<file path="config.mk">
export PLATFORM = ihp-sg13g2
export DESIGN_NAME = armleocpu_cache_arbiter
export DESIGN_NICKNAME = d
export VERILOG_FILES = /design/src/rtl/armleocpu_cache_arbiter.sv
export SDC_FILE = /design/constraint.sdc
export NUM_CORES = 1
export LEC_CHECK = 0
export BUFFER_PORTS_ARGS = -buffer_cell sg13g2_buf_2
export CORE_MARGIN = 25
export CORE_UTILIZATION = 31
export DETAILED_ROUTE_END_ITERATION = 12
export PLACE_DENSITY = 0.51
export SYNTH_ARGS = -nofsm -noshare
export SYNTH_HDL_FRONTEND = slang
export SYNTH_SLANG_ARGS = --single-unit
</file>
<file path="constraint.sdc">
create_clock -name clk -period 3.2 [get_ports clk]
set_clock_uncertainty 0.2 [all_clocks]
set_input_delay 0.96 -clock clk [delete_from_list [all_inputs] [get_ports clk]]
set_output_delay 0.96 -clock clk [all_outputs]
set_load 0.01 [all_outputs]
</file>
<file path="src/rtl/armleocpu_cache_arbiter.sv">
// rtl/armleocpu_cache_arbiter.sv - shares one cache port between fetch and data requesters
// One outstanding cache operation; losing single-cycle pulses are buffered, ties alternate.
module armleocpu_cache_arbiter (
  input  logic        clk,
  input  logic        rst_n,
  input  logic [3:0]  f_cmd,
  input  logic [31:0] f_address,
  output logic [3:0]  f_response,
  output logic [31:0] f_load_data,
  input  logic [3:0]  d_cmd,
  input  logic [31:0] d_address,
  input  logic [31:0] d_store_data,
  input  logic [3:0]  d_type,
  output logic [3:0]  d_response,
  output logic [31:0] d_load_data,
  output logic [3:0]  c_cmd,
  output logic [31:0] c_address,
  output logic [31:0] c_store_data,
  output logic [3:0]  c_type,
  input  logic [3:0]  c_response,
  input  logic [31:0] c_load_data,
  input  logic        c_reset_done
);

  localparam logic [3:0] CACHE_CMD_NONE             = 4'd0;
  localparam logic [3:0] CACHE_RESPONSE_IDLE        = 4'd0;
  localparam logic [3:0] CACHE_RESPONSE_WAIT        = 4'd1;
  localparam logic [3:0] CACHE_RESPONSE_DONE        = 4'd2;
  localparam logic [3:0] CACHE_RESPONSE_ACCESSFAULT = 4'd3;
  localparam logic [3:0] CACHE_RESPONSE_PAGEFAULT   = 4'd4;
  localparam logic [3:0] CACHE_RESPONSE_MISSALIGNED = 4'd5;

  typedef enum logic [1:0] {IDLE, BUSY_F, BUSY_D} state_t;

  state_t      state;
  logic        last_grant;
  logic        f_pend_valid, d_pend_valid;
  logic [3:0]  f_pend_cmd, d_pend_cmd, d_pend_type;
  logic [31:0] f_pend_address, d_pend_address, d_pend_store_data;

  logic terminal, free, can_grant;
  logic f_live, d_live, f_cand, d_cand;
  logic grant_f, grant_d, f_capture, d_capture;

  always_comb begin
    terminal = (state != IDLE) &&
               ((c_response == CACHE_RESPONSE_DONE) ||
                (c_response == CACHE_RESPONSE_ACCESSFAULT) ||
                (c_response == CACHE_RESPONSE_MISSALIGNED) ||
                (c_response == CACHE_RESPONSE_PAGEFAULT));
    free      = (state == IDLE) || terminal;
    can_grant = free && c_reset_done;
    // A port may reissue only once its outstanding op delivers its terminal response
    f_live = (f_cmd != CACHE_CMD_NONE) && !f_pend_valid && !((state == BUSY_F) && !terminal);
    d_live = (d_cmd != CACHE_CMD_NONE) && !d_pend_valid && !((state == BUSY_D) && !terminal);
    f_cand = f_pend_valid || f_live;
    d_cand = d_pend_valid || d_live;
    grant_d   = can_grant && d_cand && (!f_cand || !last_grant);
    grant_f   = can_grant && f_cand && !grant_d;
    f_capture = f_live && !grant_f;
    d_capture = d_live && !grant_d;
  end

  always_comb begin
    c_cmd        = CACHE_CMD_NONE;
    c_address    = 32'd0;
    c_store_data = 32'd0;
    c_type       = 4'd0;
    if (grant_f) begin
      c_cmd     = f_pend_valid ? f_pend_cmd : f_cmd;
      c_address = f_pend_valid ? f_pend_address : f_address;
    end else if (grant_d) begin
      c_cmd        = d_pend_valid ? d_pend_cmd : d_cmd;
      c_address    = d_pend_valid ? d_pend_address : d_address;
      c_store_data = d_pend_valid ? d_pend_store_data : d_store_data;
      c_type       = d_pend_valid ? d_pend_type : d_type;
    end
  end

  always_comb begin
    f_response = CACHE_RESPONSE_IDLE;
    d_response = CACHE_RESPONSE_IDLE;
    if (state == BUSY_F)
      f_response = c_response;
    else if (f_pend_valid || f_capture)
      f_response = CACHE_RESPONSE_WAIT;
    if (state == BUSY_D)
      d_response = c_response;
    else if (d_pend_valid || d_capture)
      d_response = CACHE_RESPONSE_WAIT;
    f_load_data = c_load_data;
    d_load_data = c_load_data;
  end

  always_ff @(posedge clk or negedge rst_n) begin
    if (!rst_n) begin
      state             <= IDLE;
      last_grant        <= 1'b0;
      f_pend_valid      <= 1'b0;
      f_pend_cmd        <= CACHE_CMD_NONE;
      f_pend_address    <= 32'd0;
      d_pend_valid      <= 1'b0;
      d_pend_cmd        <= CACHE_CMD_NONE;
      d_pend_address    <= 32'd0;
      d_pend_store_data <= 32'd0;
      d_pend_type       <= 4'd0;
    end else begin
      if (free) begin
        if (grant_f)      state <= BUSY_F;
        else if (grant_d) state <= BUSY_D;
        else              state <= IDLE;
      end
      if (grant_f)      last_grant <= 1'b0;
      else if (grant_d) last_grant <= 1'b1;

      if (grant_f) begin
        f_pend_valid <= 1'b0;
      end else if (f_capture) begin
        f_pend_valid   <= 1'b1;
        f_pend_cmd     <= f_cmd;
        f_pend_address <= f_address;
      end

      if (grant_d) begin
        d_pend_valid <= 1'b0;
      end else if (d_capture) begin
        d_pend_valid      <= 1'b1;
        d_pend_cmd        <= d_cmd;
        d_pend_address    <= d_address;
        d_pend_store_data <= d_store_data;
        d_pend_type       <= d_type;
      end
    end
  end

endmodule

</file>
==> out/qor.csv, run 1 <==
stage,metric,value,unit
status,violations,"max-fanout violations, negative setup slack",
global_routing,antenna_found_initial,0,
die,fp.coreArea,0.0378,mm^2
routing,drc_errors,0,
clock_tree,cts_hold_buffers,0,
die,dieWidth,247,um
power_and_ir_drop,power_density,514,mW/mm^2
routing,vias,5436,
power_and_ir_drop,irDropWorstVdd,19.5,mV
yosys,synth_area,0.0120,mm^2
yosys,syn-instance-count,646,
timing,period_minus_slack,3.25,ns
timing,slew_headroom,89.7,%
die,nWellTaps,0,
power_and_ir_drop,p_total,0.00823,W
yosys,ys_seq_area_share,46.2,%
yosys,ys.flop_type,dfrbpq_1,
timing,period_share,102,%
die,initial_utilization,31.8,%
timing,setup_viol,31,
final_layout,final_common_cell,buf_2,
final_layout,layout_common_cells,"buf_2 (209), mux2_1 (180), dfrbpq_1 (113)",
routing,vias_per_cell,6.01,
timing,worst_slack,-0.0541,ns
global_routing,grt_max_degree,17,
clock_tree,cts_max_level,5,
timing,rsz0062_at_grt,yes,
global_routing,grt.overflow.total,0,
yosys,yosysUniqueCellTypes,23,
critical_path,crit_fanout,7,
global_routing,grt_pass1_vias,6228,
status,status,"finished, violations left",
yosys,ys_ff_latch,113,
clock_tree,cts-root-buf,buf_8,
critical_path,required,2.04,ns
clock_tree,clkTransAtPathRegs,0.02,ns
critical_path,cp.arrival,2.09,ns
power_and_ir_drop,power_leakage,1490,nW
timing,fanout_violations,1,
global_routing,grt_use_total,6.47,%
critical_path,startpoint,c_response[2],
critical_path,reg2reg_from,state[1]$_DFFE_PN0P_,
final_layout,fin_nets,1039,
die,design.die.area,0.0609,mm^2
worst_hold_path,min_from,d_pend_address[0]$_DFFE_PN0P_,
final_layout,syn_to_final_growth,33.4,%
die,core.rowCount,51,
yosys,syn_area_per_cell,18.6,um^2
placed_design,hpwl,24000,um
critical_path,worst-setup-path-type,input pin to output port,
placed_design,placedCellCount,835,
routing,wl_per_cell,33.4,um
final_layout,antenna_cells,0,
timing,tightest_slew,0.259,ns
placed_design,port_buffers,194,
final_layout,stdcell_count,905,
critical_path,start_kind,input pin,
clock_tree,cts_sinks,113,
worst_hold_path,hp-class,flip-flop to flip-flop,
clock_tree,cts_tree,done,
routing,final_antenna_net_count,0,
routing,dr.pass1.iters,4,
clock_tree,clock_latency,0.37,ns
critical_path,rrSetupSlack,0.88,ns
placed_design,place_congestion,0.576,
global_routing,grt_pass1_wl,44600,um
yosys,yosysWarnings,1,
clock_tree,clockBufferDepth,3,
die,pin_count,291,
critical_path,endpoint_kind,output port,
run,maxCapViolations,0,
final_layout,layout-drive-gt1-share,33.0,%
routing,drt_iter0_drc,247,
timing,hold_viol_final,0,
routing,wirelength,30200,um
timing,slew_violations,0,
clock_tree,cts_buffers,49,
timing,fmax,307,MHz
yosys,synth_nets,793,
die,dieHeight,247,um
-- metal layers --
metal / routed length (um) / GRT usage (%) / part of all wire, %
Metal2: 14200 / 13.4 / 47
Metal4: 148 / 0.0423 / 0.49
Metal5: 6 / 0 / 0.020
Metal3: 15900 / 12.4 / 53
-- Yosys cell counts, types with 5 or more instances --
| library cell | instances | area [um^2] |
|---|---|---|
| buf_1 | 97 | 704 |
| nand4_1 | 34 | 370 |
| buf_2 | 12 | 109 |
| dfrbpq_1 | 113 | 5540 |
| a21oi_1 | 41 | 372 |
| mux2_1 | 180 | 3270 |
| nand3_1 | 5 | 45.4 |
| nor2_1 | 42 | 305 |
| o21ai_1 | 8 | 72.6 |
| and2_1 | 6 | 54.4 |
| a22oi_1 | 40 | 434 |
| nand2_1 | 37 | 269 |
| buf_8 | 10 | 236 |
| inv_1 | 6 | 32.7 |
-- report_power, final --
part	internal [W]	switching, W
clock network	0.00149	0.000584
registers	0.00292	0.000233
logic	0.00176	0.00124
total	0.00617	0.00206
-- stage by stage --
step	instance area, um^2	setup TNS, ns	util [%]	setup WS, ns	hold slack (ns)
global placement	13800	-3.61	36.6	-0.0922	0.109
floorplan	12000	0	-	0.116	0.0991
CTS	15700	-1.27	41.5	-0.0588	0.118
detailed placement	13800	-4.91	36.7	-0.103	0.109
finish	16000	-0.708	42.4	-0.0541	0.115
global route	16000	-6.77	42.4	-0.158	0.125
-- path summary, 6_finish.rpt --
kind / endpoint / cells past startpoint
max in group asynchronous: d_pend_store_data[30]$_DFFE_PN0P_ / 4
min in group asynchronous: d_pend_store_data[2]$_DFFE_PN0P_ / 1
worst min-delay path: d_pend_address[0]$_DFFE_PN0P_ / 1
worst min register to register: d_pend_address[0]$_DFFE_PN0P_ / 1
worst max-delay path: c_address[7] / 10
worst max register to register: d_pend_address[26]$_DFFE_PN0P_ / 11
-- kinds of logic (layout without fill, tap and decap cells) --
kind of cell,Yosys count,after routing,synth area share (%)
buf+inv,126,385,9.14
xor+xnor,2,2,0.242
compound gates,92,92,7.64
simple gates,133,133,9.59
mux,180,180,27.2
flops,113,113,46.2
-- cell type report --
| class | instances | area, um^2 |
|---|---|---|
| Clock inverter | 15 | 81.6 |
| Multi-Input combinational cell | 407 | 5380 |
| Clock buffer | 49 | 1500 |
| Timing Repair Buffer | 315 | 3460 |
| Inverter | 6 | 32.7 |
| Sequential cell | 113 | 5540 |
| Fill cell | 2300 | 21800 |
-- timing repair --
| item | CTS | global route |
|---|---|---|
| endpoints found under the setup margin | 72 | 72 |
| gates cloned | 0 | 0 |
| pin swaps | 38 | 46 |
| setup buffers | 6 | 0 |
| gates resized for setup | 21 | 26 |
-- worst max-delay path: stages --
cell     delay (ns)
buf_16         0.06
xnor2_1        0.15
o21ai_1        0.16
buf_2          0.16
buf_8          0.12
buf_16         0.08
nand4_1        0.10
a21oi_1        0.11
mux2_1         0.12
buf_2          0.09
-- registers in the layout, summed over array words and instances (netlist names) --
| signal | count |
|---|---|
| d_pend_valid | 1 |
| d_pend_type | 4 |
| state | 2 |
| f_pend_valid | 1 |
| d_pend_cmd | 4 |
| f_pend_address | 32 |
| f_pend_cmd | 4 |
| last_grant | 1 |
| d_pend_address | 32 |
| d_pend_store_data | 32 |
Note: power is estimated with default switching activity, not from simulation.
==> run 2: changes to the inputs <==
--- a/config.mk
+++ b/config.mk
@@ -7,9 +7,9 @@
 export LEC_CHECK = 0
 export BUFFER_PORTS_ARGS = -buffer_cell sg13g2_buf_2
 export CORE_MARGIN = 25
-export CORE_UTILIZATION = 31
+export CORE_UTILIZATION = 51
 export DETAILED_ROUTE_END_ITERATION = 12
-export PLACE_DENSITY = 0.51
+export PLACE_DENSITY = 0.8
 export SYNTH_ARGS = -nofsm -noshare
 export SYNTH_HDL_FRONTEND = slang
 export SYNTH_SLANG_ARGS = --single-unit
==> out/qor.csv, run 2 (same netlist as run 1, synthesis figures left out) <==
stage,metric,value,unit,change
placed_design,hpwl,24100,um,+0.50%
critical_path,required,2.04,ns,about the same
power_and_ir_drop,irDropWorstVdd,7.79,mV,-60%
clock_tree,cts_tree,done,,
die,core.rowCount,40,,-22%
final_layout,layout-drive-gt1-share,31.2,%,-1.8 points
critical_path,cp.arrival,2.13,ns,+0.04 ns
status,violations,"max-fanout violations, negative setup slack",,
power_and_ir_drop,power_leakage,611,nW,-59%
timing,fmax,304,MHz,-0.97%
worst_hold_path,hold_depth,1,,unchanged
routing,vias_per_cell,6.51,,+8.5%
routing,wl_per_cell,33.9,um,+1.6%
timing,slew_headroom,89.6,%,-0.098 points
die,dieWidth,203,um,-18%
clock_tree,clockBufferDepth,3,,unchanged
routing,wirelength,30600,um,+1.4%
routing,vias,5883,,+8.2%
global_routing,antenna_found_initial,0,,unchanged
timing,hold_viol_final,0,,unchanged
worst_hold_path,holdPathEnd,d_pend_store_data[26]$_DFFE_PN0P_,,
placed_design,place_congestion,0.593,,+3.1%
timing,period_share,103,%,+1.0 points
critical_path,start_kind,input pin,,
clock_tree,cts_buffers,49,,unchanged
timing,rsz0062_at_grt,yes,,
timing,worst_slack,-0.0860,ns,-0.0319 ns
clock_tree,cts-root-buf,buf_8,,
critical_path,crit_fanout,8,,+1
final_layout,top_regs,"d_pend_address x32, d_pend_store_data x32, f_pend_address x32",,
critical_path,crit_top_cell,buf_8,,
placed_design,dpl_cell_area,0.0137,mm^2,-1.3%
final_layout,syn_to_final_growth,30.9,%,
clock_tree,cts_max_level,5,,unchanged
die,pin_count,291,,unchanged
run,maxCapViolations,0,,unchanged
die,nWellTaps,0,,unchanged
timing,slew_violations,0,,unchanged
critical_path,critPathSlowestCell,a21o_1,,
routing,drc_errors,0,,unchanged
critical_path,rr_worst_depth,10,,-1
timing,period_minus_slack,3.29,ns,+0.0319 ns
routing,final_antenna_net_count,0,,unchanged
clock_tree,clock_latency,0.36,ns,about the same
die,dieHeight,203,um,-18%
final_layout,fin_nets,1037,,-0.19%
critical_path,endpoint_kind,output port,,
global_routing,grt.overflow.total,0,,unchanged
global_routing,grt_use_total,9.61,%,+3.1 points
final_layout,finish.utilization,68.0,%,+26 points
timing,tightest_slew,0.262,ns,+0.00245 ns
critical_path,worst-setup-path-type,input pin to output port,,
power_and_ir_drop,power_density,519,mW/mm^2,+0.97%
global_routing,grt_pass1_wl,45100,um,+1.2%
die,initial_utilization,52.0,%,+20 points
worst_hold_path,min_from,d_pend_store_data[26]$_DFFE_PN0P_,,
routing,drt_iter0_drc,354,,+43%
placed_design,port_buffers,194,,unchanged
critical_path,cp_top_family,buffers and inverters,,
status,status,"finished, violations left",,
critical_path,worst-path-buf-inv,6,,+1
routing,dr.pass1.iters,5,,+1
timing,fanout_violations,1,,unchanged
critical_path,reg2reg_from,state[0]$_DFFE_PN0P_,,
final_layout,layout_common_cells,"buf_2 (202), mux2_1 (180), dfrbpq_1 (113)",,
timing,setup_viol,68,,+120%
final_layout,design_area,0.0157,mm^2,-1.9%
critical_path,path_cells,buf_8 > xnor2_1 > buf_1 > o21ai_1 > a21o_1 > nand3_1 > buf_4 > buf_8 > buf_16 > mux2_1 > buf_2,,
final_layout,final_common_cell,buf_2,,
clock_tree,cts_sinks,113,,unchanged
die,fp.coreArea,0.0231,mm^2,-39%
final_layout,antenna_cells,0,,unchanged
critical_path,r2r_end,d_pend_store_data[22]$_DFFE_PN0P_,,
critical_path,max_stage_delay,0.15,ns,about the same
critical_path,rrSetupSlack,1.02,ns,+0.14 ns
clock_tree,clkTransAtPathRegs,0.02,ns,about the same
global_routing,grt_pass1_vias,6221,,-0.11%
worst_hold_path,hp-class,flip-flop to flip-flop,,
global_routing,grt_max_degree,17,,unchanged
die,design.die.area,0.0414,mm^2,-32%
-- run 2: cell types whose count changed in the layout (fill, tap and decap cells not counted), sizes merged --
cell	before	now
buf	364	362
-- run 2: worst max-delay path by stage --
stage / startpoint / end / slack, ns / depth (start not counted)
6_report: c_response[2] / c_address[26] / -0.09 / 11
5_1_grt: c_response[2] / c_address[18] / -0.20 / 11
4_1_cts: c_response[1] / c_address[11] / -0.08 / 11
3_5_place_dp: c_response[2] / c_address[30] / -0.15 / 9
3_3_place_gp: c_response[2] / c_address[6] / -0.06 / 9
2_1_floorplan: c_response[3] / c_address[16] / 0.12 / 10
-- run 2: metal layers --
| metal | GRT usage [%] | up-vias | wire, um | part of all wire, % |
|---|---|---|---|---|
| Metal2 | 22.4 | 2834 | 14900 | 48 |
| Metal1 | - | 2851 | - | - |
| Metal4 | 0.201 | 2 | 1070 | 3.5 |
| Metal3 | 16.4 | 196 | 14700 | 48 |
| Metal5 | 0 | - | 0 | 0 |
-- run 2: repair_timing --
action	CTS	global route
hold buffers	0	0
pin swaps	14	5
endpoints found under the setup margin	69	74
setup buffers	7	3
gates cloned	0	0
gates resized for setup	32	6
-- run 2: final cells by class --
cell class                 instances  area [um^2]
sequential                       113         5540
timing repair buffer             313         3170
inverter                           6         32.7
clock inverter                    15         81.6
fill                            1040         7380
multi-input combinational        407         5370
clock buffer                      49         1500
-- run 2: report_power, final --
group          internal [W]  total (W)  switching (W)
clock               0.00149    0.00208       0.000583
combinational       0.00166    0.00290        0.00124
sequential          0.00292    0.00318       0.000265
total               0.00607    0.00815        0.00209
-- run 2: metrics by stage --
step	cells	hold slack (ns)	setup TNS, ns	setup WS, ns	power, W
floorplan	646	0.0991	0	0.116	0.00507
global placement	829	0.108	-1.68	-0.0607	0.00577
detailed placement	829	0.109	-5.56	-0.151	0.00588
CTS	900	0.118	-3.05	-0.0826	0.00815
global route	903	0.120	-10.79	-0.199	0.00853
finish	903	0.116	-2.65	-0.0860	0.00815
==> run 3: changes to the inputs <==
--- a/config.mk
+++ b/config.mk
@@ -6,10 +6,11 @@
 export NUM_CORES = 1
 export LEC_CHECK = 0
 export BUFFER_PORTS_ARGS = -buffer_cell sg13g2_buf_2
+export CORE_ASPECT_RATIO = 0.75
 export CORE_MARGIN = 25
 export CORE_UTILIZATION = 51
 export DETAILED_ROUTE_END_ITERATION = 12
-export PLACE_DENSITY = 0.8
+export PLACE_DENSITY = 0.9
 export SYNTH_ARGS = -nofsm -noshare
 export SYNTH_HDL_FRONTEND = slang
 export SYNTH_SLANG_ARGS = --single-unit
==> out/qor.csv, run 3 (same netlist as run 1, synthesis figures left out) <==
stage,metric,value,unit,change
final_layout,antenna_cells,0,,unchanged
placed_design,port_buffers,194,,unchanged
timing,fmax,301,MHz,-1.2%
routing,vias_per_cell,6.52,,about the same
worst_hold_path,min_from,d_pend_address[7]$_DFFE_PN0P_,,
routing,wl_metal3,14100,um,-4.2%
critical_path,start_kind,input pin,,
global_routing,grt_pass1_wl,44600,um,-1.3%
worst_hold_path,hold_depth,1,,unchanged
power_and_ir_drop,seqPwrFrac,38.6,%,-0.4 points
timing,worst_slack,-0.127,ns,-0.0409 ns
clock_tree,cts-root-buf,buf_8,,
die,nWellTaps,0,,unchanged
clock_tree,clockBufferDepth,3,,unchanged
die,initial_utilization,52.8,%,+0.86 points
global_routing,grt_max_degree,17,,unchanged
placed_design,dpl_cell_area,0.0137,mm^2,+0.56%
die,pin_count,291,,unchanged
critical_path,rr_worst_depth,12,,+2
clock_tree,cts_buffers,49,,unchanged
power_and_ir_drop,comb_power_share,36.2,%,+0.7 points
clock_tree,cts_tree,done,,
clock_tree,clkTransAtPathRegs,0.02,ns,about the same
routing,drt_iter0_drc,392,,+11%
critical_path,required,2.04,ns,about the same
power_and_ir_drop,p_int,0.00610,W,+0.59%
worst_hold_path,hp-class,flip-flop to flip-flop,,
power_and_ir_drop,netSwitchingFraction,26.1,%,+0.55 points
routing,vias,5980,,+1.6%
global_routing,grt.overflow.total,0,,unchanged
power_and_ir_drop,switchingPower,0.00216,W,+3.5%
critical_path,reg2reg_from,state[0]$_DFFE_PN0P_,,
final_layout,layout_common_cells,"buf_2 (207), mux2_1 (180), dfrbpq_1 (113)",,
routing,metal4_length,1500,um,+40%
critical_path,endpoint_kind,output port,,
placed_design,place_congestion,0.570,,-4.0%
timing,period_minus_slack,3.33,ns,+0.0409 ns
routing,drc_errors,0,,unchanged
die,fp.coreArea,0.0227,mm^2,-1.6%
critical_path,worst-setup-path-type,input pin to output port,,
final_layout,layout-drive-gt1-share,31.7,%,+0.50 points
clock_tree,clock_latency,0.37,ns,about the same
power_and_ir_drop,clkPwrFrac,25.2,%,-0.3 points
final_layout,fin_nets,1051,,+1.4%
die,core.rowCount,34,,-15%
routing,dr.pass1.iters,5,,unchanged
timing,tightest_slew,0.257,ns,-0.00502 ns
power_and_ir_drop,irDropWorstVdd,5.75,mV,-26%
global_routing,grt_use_total,9.43,%,-0.18 points
placed_design,dp_slack,-0.116,ns,+0.0347 ns
timing,setup_viol,73,,+7.4%
critical_path,crit_fanout,6,,-2
status,status,"finished, violations left",,
final_layout,design_area,0.0159,mm^2,+1.1%
placed_design,hpwl,23200,um,-4.0%
status,violations,"max-fanout violations, negative setup slack",,
timing,slew_violations,0,,unchanged
critical_path,cp.arrival,2.17,ns,+0.04 ns
final_layout,final_common_cell,buf_2,,
timing,rsz0062_at_grt,yes,,
die,design.die.area,0.0415,mm^2,+0.38%
power_and_ir_drop,power_leakage,586,nW,-4.0%
routing,wl_per_cell,34.3,um,+1.1%
worst_hold_path,holdPathEnd,d_pend_address[7]$_DFFE_PN0P_,,
power_and_ir_drop,power_density,521,mW/mm^2,+0.28%
final_layout,syn_to_final_growth,32.3,%,
timing,slew_headroom,89.8,%,+0.20 points
routing,wl_metal2,15800,um,+6.6%
routing,wirelength,31400,um,+2.7%
clock_tree,cts_max_level,5,,unchanged
critical_path,r2r_end,d_pend_store_data[15]$_DFFE_PN0P_,,
timing,hold_viol_final,0,,unchanged
final_layout,top_regs,"d_pend_address x32, d_pend_store_data x32, f_pend_address x32",,
die,dieHeight,183,um,-10%
clock_tree,cts_sinks,113,,unchanged
global_routing,antenna_found_initial,0,,unchanged
critical_path,rrSetupSlack,0.80,ns,-0.22 ns
routing,final_antenna_net_count,0,,unchanged
die,dieWidth,227,um,+12%
timing,fanout_violations,1,,unchanged
timing,period_share,104,%,+1.3 points
run,maxCapViolations,0,,unchanged
global_routing,grt_pass1_vias,6170,,-0.82%
-- run 3: changes by cell type in the layout (fill, tap and decap cells not counted), sizes merged --
cell,previous run,this run
buf,362,376
-- run 3: power groups by stage --
stage / combinational (W) / sequential [W] / clock (W)
global placement: 0.00266 / 0.00315 / 0
CTS: 0.00287 / 0.00318 / 0.00208
detailed placement: 0.00274 / 0.00317 / 0
finish: 0.00299 / 0.00319 / 0.00209
global route: 0.00322 / 0.00324 / 0.00217
floorplan: 0.00198 / 0.00308 / 0
-- run 3: worst max-delay path, cell delays in order --
cell,delay [ns]
buf_16,0.06
xnor2_1,0.13
o21ai_1,0.20
buf_1,0.11
nand3_1,0.12
nand3_1,0.11
buf_8,0.12
buf_16,0.08
mux2_1,0.17
buf_2,0.10
-- run 3: cell type report --
class	count	area, um^2
inverters	6	32.7
repair buffers	327	3340
clock inverters	15	81.6
clock buffers	49	1500
fillers	975	6830
multi-input cells	407	5370
flip-flops and latches	113	5540
-- run 3: per-stage QoR --
step	setup TNS (ns)	hold WS [ns]	utilization [%]	total power, W	cells
global route	-11.92	0.123	69.9	0.00862	917
floorplan	0	0.0991	-	0.00507	646
CTS	-0.181	0.118	68.8	0.00813	906
global placement	-0.941	0.109	60.5	0.00581	837
detailed placement	-4.54	0.110	60.5	0.00591	837
finish	-6.40	0.114	69.9	0.00826	917
-- run 3: per-layer routing --
layer / global-route usage [%] / part of all wire, % / vias up
Metal3: 15.6 / 45 / 254
Metal5: 0 / 0.057 / -
Metal2: 22.5 / 50 / 2847
Metal4: 0.296 / 4.8 / 7
Metal1: - / - / 2872
-- run 3: worst max path at each step --
stage	cells past startpoint	startpoint	to	slack (ns)
floorplan	10	c_response[3]	c_address[16]	0.12
global placement	10	c_response[2]	c_address[22]	-0.04
detailed placement	11	c_response[1]	c_store_data[30]	-0.12
CTS	10	c_response[1]	c_address[18]	-0.03
global route	10	c_response[2]	c_address[25]	-0.20
finish	10	c_response[2]	c_cmd[2]	-0.13
-- run 3: timing repair --
action                     CTS  global route
setup endpoints to repair   70            72
pin swaps                   19            13
resized for setup           32            19
hold buffers                 0             0
setup buffers                5            12
